===== src/rtl/alu_rr_scheduler.sv =====
// alu_rr_scheduler: round-robin arbiter sharing one external combinational ALU
// among NUM_REQ valid/ready requesters. Operands are registered toward the ALU,
// DIV (opcode 4) holds the ALU for DIV_LATENCY cycles, and the captured
// result/flags return with the requester ID on a valid/ready response channel.
// Optional build macro ALU_SCHED_PERF_EN adds saturating busy-cycle and grant
// counters (perf_busy_cycles, perf_grants).
module alu_rr_scheduler #(
  parameter int NUM_REQ     = 4,
  parameter int WIDTH       = 16,
  parameter int SHIFT_W     = 5,
  parameter int DIV_LATENCY = 4,
  parameter int ID_W        = 2
) (
  input  logic                       clk,
  input  logic                       rst_n,
  input  logic [NUM_REQ-1:0]         req_valid,
  output logic [NUM_REQ-1:0]         req_ready,
  input  logic [4*NUM_REQ-1:0]       req_opcode,
  input  logic [WIDTH*NUM_REQ-1:0]   req_a,
  input  logic [WIDTH*NUM_REQ-1:0]   req_b,
  input  logic [SHIFT_W*NUM_REQ-1:0] req_shift,
  output logic [3:0]                 alu_opcode,
  output logic [WIDTH-1:0]           alu_input1,
  output logic [WIDTH-1:0]           alu_input2,
  output logic [SHIFT_W-1:0]         alu_shift,
  input  logic [WIDTH-1:0]           alu_result,
  input  logic                       alu_carry,
  input  logic                       alu_zero,
  input  logic                       alu_sign,
  output logic                       rsp_valid,
  input  logic                       rsp_ready,
  output logic [ID_W-1:0]            rsp_id,
  output logic [WIDTH-1:0]           rsp_result,
  output logic [2:0]                 rsp_flags,
  output logic                       busy
`ifdef ALU_SCHED_PERF_EN
  ,
  output logic [31:0]                perf_busy_cycles,
  output logic [31:0]                perf_grants
`endif
);

  localparam logic [1:0] S_IDLE = 2'd0;
  localparam logic [1:0] S_EXEC = 2'd1;
  localparam logic [1:0] S_RESP = 2'd2;

  localparam logic [3:0] OP_DIV = 4'd4;
  localparam int CNT_W = (DIV_LATENCY > 1) ? $clog2(DIV_LATENCY) : 1;
  localparam logic [CNT_W-1:0] DIV_CNT = CNT_W'(DIV_LATENCY - 1);
  localparam int SW = ID_W + 1;

  logic [1:0]             state;
  logic [ID_W-1:0]        rr_ptr;
  logic [CNT_W-1:0]       cnt;

  logic                   found;
  logic [ID_W-1:0]        winner;
  logic [ID_W-1:0]        next_ptr;
  logic [2*NUM_REQ-1:0]   rot_valid;
  logic [SW-1:0]          sum;
  logic [SW-1:0]          nsum;

  logic [3:0]             sel_op;
  logic [WIDTH-1:0]       sel_a;
  logic [WIDTH-1:0]       sel_b;
  logic [SHIFT_W-1:0]     sel_shift;

  // Round-robin search: rotate valids so rr_ptr sits at bit 0, take the first
  // set bit as an offset, then map the offset back to a requester index.
  always_comb begin
    found     = 1'b0;
    winner    = '0;
    sum       = '0;
    rot_valid = {req_valid, req_valid} >> rr_ptr;
    for (int unsigned k = 0; k < NUM_REQ; k++) begin
      if (!found && rot_valid[k]) begin
        found = 1'b1;
        sum   = SW'(rr_ptr) + SW'(k);
        if (sum >= SW'(NUM_REQ)) sum = sum - SW'(NUM_REQ);
        winner = sum[ID_W-1:0];
      end
    end
    nsum = SW'(winner) + SW'(1);
    if (nsum >= SW'(NUM_REQ)) nsum = '0;
    next_ptr = nsum[ID_W-1:0];
  end

  // Operand mux for the current winner.
  always_comb begin
    sel_op    = '0;
    sel_a     = '0;
    sel_b     = '0;
    sel_shift = '0;
    for (int unsigned i = 0; i < NUM_REQ; i++) begin
      if (winner == ID_W'(i)) begin
        sel_op    = req_opcode[i*4 +: 4];
        sel_a     = req_a[i*WIDTH +: WIDTH];
        sel_b     = req_b[i*WIDTH +: WIDTH];
        sel_shift = req_shift[i*SHIFT_W +: SHIFT_W];
      end
    end
  end

  // Grant only the winner, and only while idle.
  always_comb begin
    req_ready = '0;
    if (state == S_IDLE && found) req_ready = NUM_REQ'(1) << winner;
  end

  assign busy = (state != S_IDLE);

  // Scheduler FSM: accept, hold ALU operands for the op latency, return response.
  always_ff @(posedge clk or negedge rst_n) begin
    if (!rst_n) begin
      state      <= S_IDLE;
      rr_ptr     <= '0;
      cnt        <= '0;
      alu_opcode <= '0;
      alu_input1 <= '0;
      alu_input2 <= '0;
      alu_shift  <= '0;
      rsp_valid  <= 1'b0;
      rsp_id     <= '0;
      rsp_result <= '0;
      rsp_flags  <= '0;
    end else begin
      case (state)
        S_IDLE: begin
          if (found) begin
            alu_opcode <= sel_op;
            alu_input1 <= sel_a;
            alu_input2 <= sel_b;
            alu_shift  <= sel_shift;
            rsp_id     <= winner;
            rr_ptr     <= next_ptr;
            cnt        <= (sel_op == OP_DIV) ? DIV_CNT : '0;
            state      <= S_EXEC;
          end
        end
        S_EXEC: begin
          if (cnt != '0) begin
            cnt <= cnt - 1'b1;
          end else begin
            rsp_result <= alu_result;
            rsp_flags  <= {alu_carry, alu_zero, alu_sign};
            rsp_valid  <= 1'b1;
            state      <= S_RESP;
          end
        end
        S_RESP: begin
          if (rsp_ready) begin
            rsp_valid <= 1'b0;
            state     <= S_IDLE;
          end
        end
        default: state <= S_IDLE;
      endcase
    end
  end

`ifdef ALU_SCHED_PERF_EN
  // Saturating activity counters, cleared only by reset.
  always_ff @(posedge clk or negedge rst_n) begin
    if (!rst_n) begin
      perf_busy_cycles <= '0;
      perf_grants      <= '0;
    end else begin
      if (busy && perf_busy_cycles != '1) perf_busy_cycles <= perf_busy_cycles + 32'd1;
      if (state == S_IDLE && found && perf_grants != '1) perf_grants <= perf_grants + 32'd1;
    end
  end
`endif

endmodule


===== config.mk =====
export PLATFORM = ihp-sg13g2
export DESIGN_NAME = alu_rr_scheduler
export DESIGN_NICKNAME = d
export VERILOG_FILES = /design/src/rtl/alu_rr_scheduler.sv
export SDC_FILE = /design/constraint.sdc
export NUM_CORES = 1
export LEC_CHECK = 0
export BUFFER_PORTS_ARGS = -buffer_cell sg13g2_buf_2
export CAP_MARGIN = 25
export CORE_MARGIN = 20
export CORE_UTILIZATION = 41
export DETAILED_ROUTE_END_ITERATION = 12
export GPL_ROUTABILITY_DRIVEN = 0
export GPL_TIMING_DRIVEN = 1
export PLACE_DENSITY = 0.74
export SLEW_MARGIN = 10
export SYNTH_ARGS = -nofsm -noshare
export SYNTH_HDL_FRONTEND = slang
export SYNTH_SLANG_ARGS = --single-unit

===== constraint.sdc =====
create_clock -name clk -period 1.2 [get_ports clk]
set_input_delay 0.24 -clock clk [delete_from_list [all_inputs] [get_ports clk]]
set_output_delay 0.24 -clock clk [all_outputs]
set_load 0.1 [all_outputs]

==> flow_metrics.py, run 1 <==
metrics = {
    "sta": {
        "worst_pin_slew_ns": 0.231,
        "finalHoldViolCount": 0,
        "fmax_ghz": 0.650,
        "fin_crit_sh_pct": 128,
        "finalWorstSetupSlack_ns": -0.337,
        "relSlewSlack_pct": 90.8,
        "period_needed_ns": 1.54,
        "drv_fanout": 1,
        "rsz0062_at_grt": "yes",
        "skew_ns": 0.00423,
        "setup_viol": 46,
        "slew_violations": 0,
    },
    "route": {
        "vias_per_cell": 5.55,
        "ant_nets": 0,
        "drt_iter0_drc": 128,
        "wl_per_cell_um": 33.9,
        "drc": 0,
        "drt-pass1-iter-count": 6,
        "routed_wl_mm": 20.7,
        "vias": 3391,
    },
    "clock_network": {
        "clockBufferDepth": 2,
        "cts_tree": "done",
        "cts-root-buf": "buf_4",
        "clk_latency_ns": 0.33,
        "path_clk_slew_ns": 0.03,
        "cts_buffers": 17,
        "clkSinkCount": 69,
        "htreeDepth": 4,
    },
    "synth": {
        "synthCells": 251,
        "ys_seq_elements": 69,
        "synth.avg_cell_area_um2": 27.8,
        "ys_top_cells_by_area": "dfrbpq_1 49%, mux4_1 22%, mux2_1 16%, buf_8 3.0%, a21oi_2 0.83%",
        "synth_cell_types": 29,
        "synth_nets": 441,
        "synth_top_area_share_pct": 48.5,
        "yosysSeqAreaShare_pct": 48.5,
        "syn_area_mm2": 0.00697,
        "yosys_warnings": 1,
        "yosys.area.top_type": "dfrbpq_1",
    },
    "layout": {
        "finalNonFillerCells": 611,
        "insertedDiodeCount": 0,
        "fin_area_mm2": 0.0111,
        "fin_nets": 792,
        "area_growth_pct": 58.8,
        "drive_above_1_share_pct": 57.1,
        "layout_common_cells": "272 x buf_2, 67 x dfrbpq_1, 61 x mux2_1",
        "layout_commonest_cell": "buf_2",
    },
    "die": {
        "die-area_mm2": 0.0290,
        "core_mm2": 0.0162,
        "rows": 33,
        "ioPinCount": 258,
        "start_util_pct": 42.9,
        "nWellTaps": 0,
        "die_w_um": 170,
        "dieHeight_um": 170,
    },
    "min_path": {
        "hold_class": "input port to flop",
        "hp-start": "rsp_ready",
    },
    "critical_path": {
        "crit_slowest_cell": "dfrbpq_2",
        "cp-startpoint": "rr_ptr[1]",
        "r2r-start": "rr_ptr[1]",
        "crit_arrival_ns": 1.30,
        "cp_cell_sequence": "nand2b_2 > a21oi_2 > nor3_2 > buf_8 > buf_2 > nor3_2 > buf_16",
        "cpPeakStageDelay_ns": 0.22,
        "crit_type": "flop to primary output",
        "cpMostUsedCell": "nor3_2",
        "cp-start-kind": "flop",
        "cp_max_fo": 6,
        "end_kind": "primary output",
        "worstPathRequired_ns": 0.96,
    },
    "global_routing": {
        "antenna_found_initial": 0,
        "grtUsageTotal_pct": 9.59,
        "grt_pass1_wl_mm": 29.7,
        "grt_max_degree": 17,
        "overflow": 0,
        "grt_pass1_vias": 3777,
    },
    "outcome": {
        "violations": "max-fanout violations, negative setup slack",
        "outcome": "complete, but fails checks",
    },
    "power": {
        "p_per_area_mw_per_mm2": 1520,
        "ir_drop_uv": 20500,
        "total_power_mw": 16.9,
        "p_leak_nw": 436,
    },
    "place": {
        "port_buffers": 257,
        "pre_cts_ws_ns": -0.160,
        "post-dp-hpwl_mm": 17.3,
        "dp.cells": 559,
        "post_dp_cell_area_mm2": 0.0101,
    },
    "flow_run": {
        "cap_violations": 0,
    },
}
[stage by stage]
step                util [%]  hold WS, ns  TNS (ns)
CTS                     67.1       0.0621     -6.21
floorplan                  -        0.278     -1.34
finish                  68.2       0.0740     -4.18
global placement        62.2        0.287     -3.95
global route            68.2       0.0633     -7.55
detailed placement      62.2        0.309     -5.17
[critical path: cells and delay by family (launching register included)]
kind,cells,cell delay [ns]
AO/OA/AOI/OAI,1,0.09
buffers and inverters,3,0.30
flip-flops,1,0.22
AND/OR/NAND/NOR,3,0.35
[sequential cells by signal, indices dropped and copies added (netlist names)]
name and flops:
alu_input1 16, alu_input2 16, rsp_result 16, alu_shift 5
alu_opcode 4, rsp_flags 3, cnt 2, rr_ptr 2
rsp_id 2, state 2, rsp_valid 1
[metal layers]
layer   track usage (%)  up-vias  wire [µm]
Metal1                -     1785          -
Metal3             16.9       55      10400
Metal5                0        -          0
Metal2             22.0     1551       9980
Metal4                0        0        315
[area by class of cell]
cell class,instances,area [µm²]
sequential,69,3380
inverter,7,38.1
timing repair buffer,351,3920
clock inverter,11,59.9
multi-input combinational,156,3270
fill,733,5170
clock buffer,17,392
[power breakdown]
group          switching [mW]  internal [mW]
Clock                   0.645           1.03
Combinational            5.82           4.21
Sequential              0.394           4.76
[timing repair]
item,in CTS,in global routing
resized for setup,25,14
pin swaps,13,9
endpoints found under the setup margin,45,48
endpoints found under the hold margin,0,0
hold buffers,0,0
setup buffers,18,12
[worst paths after layout]
| check | slack (ns) | depth (start not counted) | end |
|---|---|---|---|
| hold / removal | 0.07 | 2 | state[1] |
| max in group asynchronous | 0.73 | 2 | alu_input2[14] |
| hold reg to reg | 0.32 | 1 | alu_input2[1] |
| setup / recovery | -0.34 | 7 | req_ready[2] |
| min in group asynchronous | 0.17 | 1 | alu_input1[10] |
| setup reg to reg | -0.14 | 9 | alu_input2[12] |
[Yosys cell counts]
| cell type | instances |
|---|---|
| a21o_1 | 2 |
| inv_1 | 7 |
| a221oi_1 | 2 |
| buf_8 | 9 |
| buf_2 | 4 |
| nand2_1 | 4 |
| nor4_2 | 1 |
| a22oi_1 | 1 |
| nand3_1 | 2 |
| buf_4 | 3 |
| mux4_1 | 41 |
| nor3_2 | 2 |
| nand2b_2 | 1 |
| dfrbpq_1 | 69 |
| buf_1 | 3 |
| or3_1 | 3 |
| xnor2_1 | 1 |
| nor3_1 | 3 |
| o21ai_1 | 5 |
| nor2b_1 | 4 |
| and2_1 | 1 |
| mux2_1 | 61 |
| nor2_2 | 1 |
| a21oi_1 | 2 |
| nor2_1 | 8 |
| nand2b_1 | 2 |
| or2_1 | 3 |
| nor4_1 | 2 |
| a21oi_2 | 4 |
[cells by family (layout without fill, tap and decap cells)]
| logic type | count (synthesis) | in the layout | share of synthesized area [%] |
|---|---|---|---|
| xor gates and xnor gates | 1 | 1 | 0.208 |
| DFF | 69 | 69 | 48.5 |
| buffers and inverters | 26 | 386 | 5.05 |
| AOI/OAI and AO/OA | 16 | 16 | 2.68 |
| muxes | 102 | 102 | 38.3 |
| and+or+nand+nor | 37 | 37 | 5.21 |
Power figures use the tool's default switching activity.
==> run 2: changes to the inputs <==
--- a/config.mk
+++ b/config.mk
@@ -13,7 +13,6 @@
 export GPL_ROUTABILITY_DRIVEN = 0
 export GPL_TIMING_DRIVEN = 1
 export PLACE_DENSITY = 0.74
-export SLEW_MARGIN = 10
 export SYNTH_ARGS = -nofsm -noshare
 export SYNTH_HDL_FRONTEND = slang
 export SYNTH_SLANG_ARGS = --single-unit
==> constraint.sdc (replaced) <==
create_clock -name clk -period 1.2 [get_ports clk]
set_input_delay 0.06 -clock clk [delete_from_list [all_inputs] [get_ports clk]]
set_output_delay 0.06 -clock clk [all_outputs]
set_load 0.1 [all_outputs]
==> run 2 against run 1 <==
Against the previous run:
- the flow still finishes with violations (max-fanout violations, negative setup slack)
- via count is 6.4% higher
- worst setup slack improved by 0.12 ns
- wire length increased by 8.7%
- count of clock-buffer cells in the layout unchanged
- utilization up 2.9 points
- clock power is essentially flat
- maximum frequency grew 8.7%
- non-clock buffer count grew 31
- critical endpoint is now req_ready[3]
==> flow_metrics.py, run 2 (synthesis results as in run 1) <==
metrics = {
    "sta": {
        "period_needed_ns": 1.41,
        "finalWorstSetupSlack_ns": -0.214,
        "slew_violations": 0,
        "fmax_ghz": 0.707,
        "relSlewSlack_pct": 90.6,
        "rsz0062_at_grt": "yes",
        "worst_pin_slew_ns": 0.234,
        "drv_fanout": 1,
        "finalHoldViolCount": 0,
        "fin_crit_sh_pct": 118,
        "setup_viol": 48,
        "skew_ns": 0.00387,
    },
    "route": {
        "ant_nets": 0,
        "drt_iter0_drc": 191,
        "drt-pass1-iter-count": 4,
        "routed_wl_mm": 22.5,
        "wl_per_cell_um": 35.1,
        "vias_per_cell": 5.62,
        "drc": 0,
        "vias": 3607,
    },
    "global_routing": {
        "grt_pass1_wl_mm": 31.8,
        "overflow": 0,
        "grt_max_degree": 17,
        "grtUsageTotal_pct": 10.2,
        "antenna_found_initial": 0,
        "grt_pass1_vias": 4024,
    },
    "place": {
        "post_dp_cell_area_mm2": 0.00989,
        "pre_cts_ws_ns": -0.0749,
        "port_buffers": 257,
        "post-dp-hpwl_mm": 17.3,
    },
    "critical_path": {
        "crit_buf_inv": 3,
        "cp-start-kind": "flop",
        "cpPeakStageDelay_ns": 0.22,
        "cp_cell_sequence": "nand2b_2 > a21oi_2 > nor3_2 > buf_2 > buf_8 > nand2_2 > nor2_2 > buf_16",
        "crit_arrival_ns": 1.35,
        "worstPathRequired_ns": 1.14,
        "crit_slowest_cell": "dfrbpq_2",
        "crit_type": "flop to primary output",
        "cp-startpoint": "rr_ptr[1]",
        "end_kind": "primary output",
        "cp_max_fo": 7,
        "r2r-start": "rr_ptr[1]",
        "path_delay_family": "simple AND/OR/NAND/NOR gates",
    },
    "layout": {
        "reg_top3": "alu_input1: 16 flops, alu_input2: 16 flops, rsp_result: 16 flops",
        "fin_nets": 823,
        "n_fill_cell": 669,
        "area_growth_pct": 65.4,
        "insertedDiodeCount": 0,
        "drive_above_1_share_pct": 54.2,
        "layout_commonest_cell": "buf_2",
        "fin_area_mm2": 0.0115,
        "utilization_pct": 71.0,
        "layout_common_cells": "271 x buf_2, 67 x dfrbpq_1, 61 x mux2_1",
    },
    "clock_network": {
        "cts_tree": "done",
        "htreeDepth": 4,
        "cts-root-buf": "buf_4",
        "cts_buffers": 17,
        "clockBufferDepth": 2,
        "path_clk_slew_ns": 0.03,
        "clk_latency_ns": 0.33,
        "clkSinkCount": 69,
    },
    "die": {
        "die-area_mm2": 0.0290,
        "start_util_pct": 42.9,
        "ioPinCount": 258,
        "dieHeight_um": 170,
        "die_w_um": 170,
        "core_mm2": 0.0162,
        "rows": 33,
        "nWellTaps": 0,
    },
    "power": {
        "ir_drop_uv": 16500,
        "p_per_area_mw_per_mm2": 1480,
        "p_leak_nw": 424,
        "total_power_mw": 17.0,
    },
    "min_path": {
        "hold_class": "input port to asynchronous set/reset pin",
    },
    "flow_run": {
        "cap_violations": 0,
    },
    "outcome": {
        "outcome": "complete, but fails checks",
        "violations": "max-fanout violations, negative setup slack",
    },
}
[run 2: area by class of cell]
cell class	count	area [µm²]	share of cell area, %
sequential	69	3380	29.4
inverter	7	39.9	0.346
clock inverter	11	59.9	0.520
multi-input combinational	156	3270	28.4
clock buffer	17	392	3.40
timing repair buffer	382	4370	38.0
[run 2: what timing repair did]
item / CTS / global route
endpoints found under the setup margin: 46 / 56
setup buffers: 29 / 27
pin swaps: 9 / 9
cloned: 0 / 0
gates resized for setup: 41 / 25
endpoints found under the hold margin: 21 / 0
hold buffers: 20 / 0
[run 2: power breakdown]
group          switching [mW]  total [mW]  internal (mW)
clock                   0.660        1.69           1.03
combinational            5.91        10.2           4.25
sequential              0.409        5.17           4.76
total                    6.98        17.0           10.0
[run 2: worst paths after layout]
path / end / slack [ns] / depth (start not counted)
min in group clk: alu_input1[1] / 0.07 / 3
min reg2reg: rsp_id[0] / 0.31 / 2
max reg2reg: alu_input1[4] / -0.19 / 9
max: req_ready[3] / -0.21 / 8
max in group asynchronous: alu_input2[6] / 0.85 / 3
min: alu_input2[5] / 0.07 / 2
[run 2: stage by stage]
stage / setup TNS [ns] / hold WS (ns) / std cells
6_report: -7.36 / 0.0713 / 642
5_1_grt: -10.21 / 0.0474 / 642
4_1_cts: -4.18 / 0.0564 / 628
3_5_place_dp: -1.64 / 0.228 / 553
3_3_place_gp: -0.186 / 0.216 / 553
2_1_floorplan: -0.611 / 0.141 / 251
[run 2: layer usage]
| metal | routed length [µm] | track usage (%) | vias up |
|---|---|---|---|
| Metal1 | - | - | 1844 |
| Metal2 | 11400 | 24.3 | 1698 |
| Metal3 | 10700 | 17.3 | 59 |
| Metal4 | 364 | 0.0476 | 6 |
| Metal5 | 34 | 0 | - |
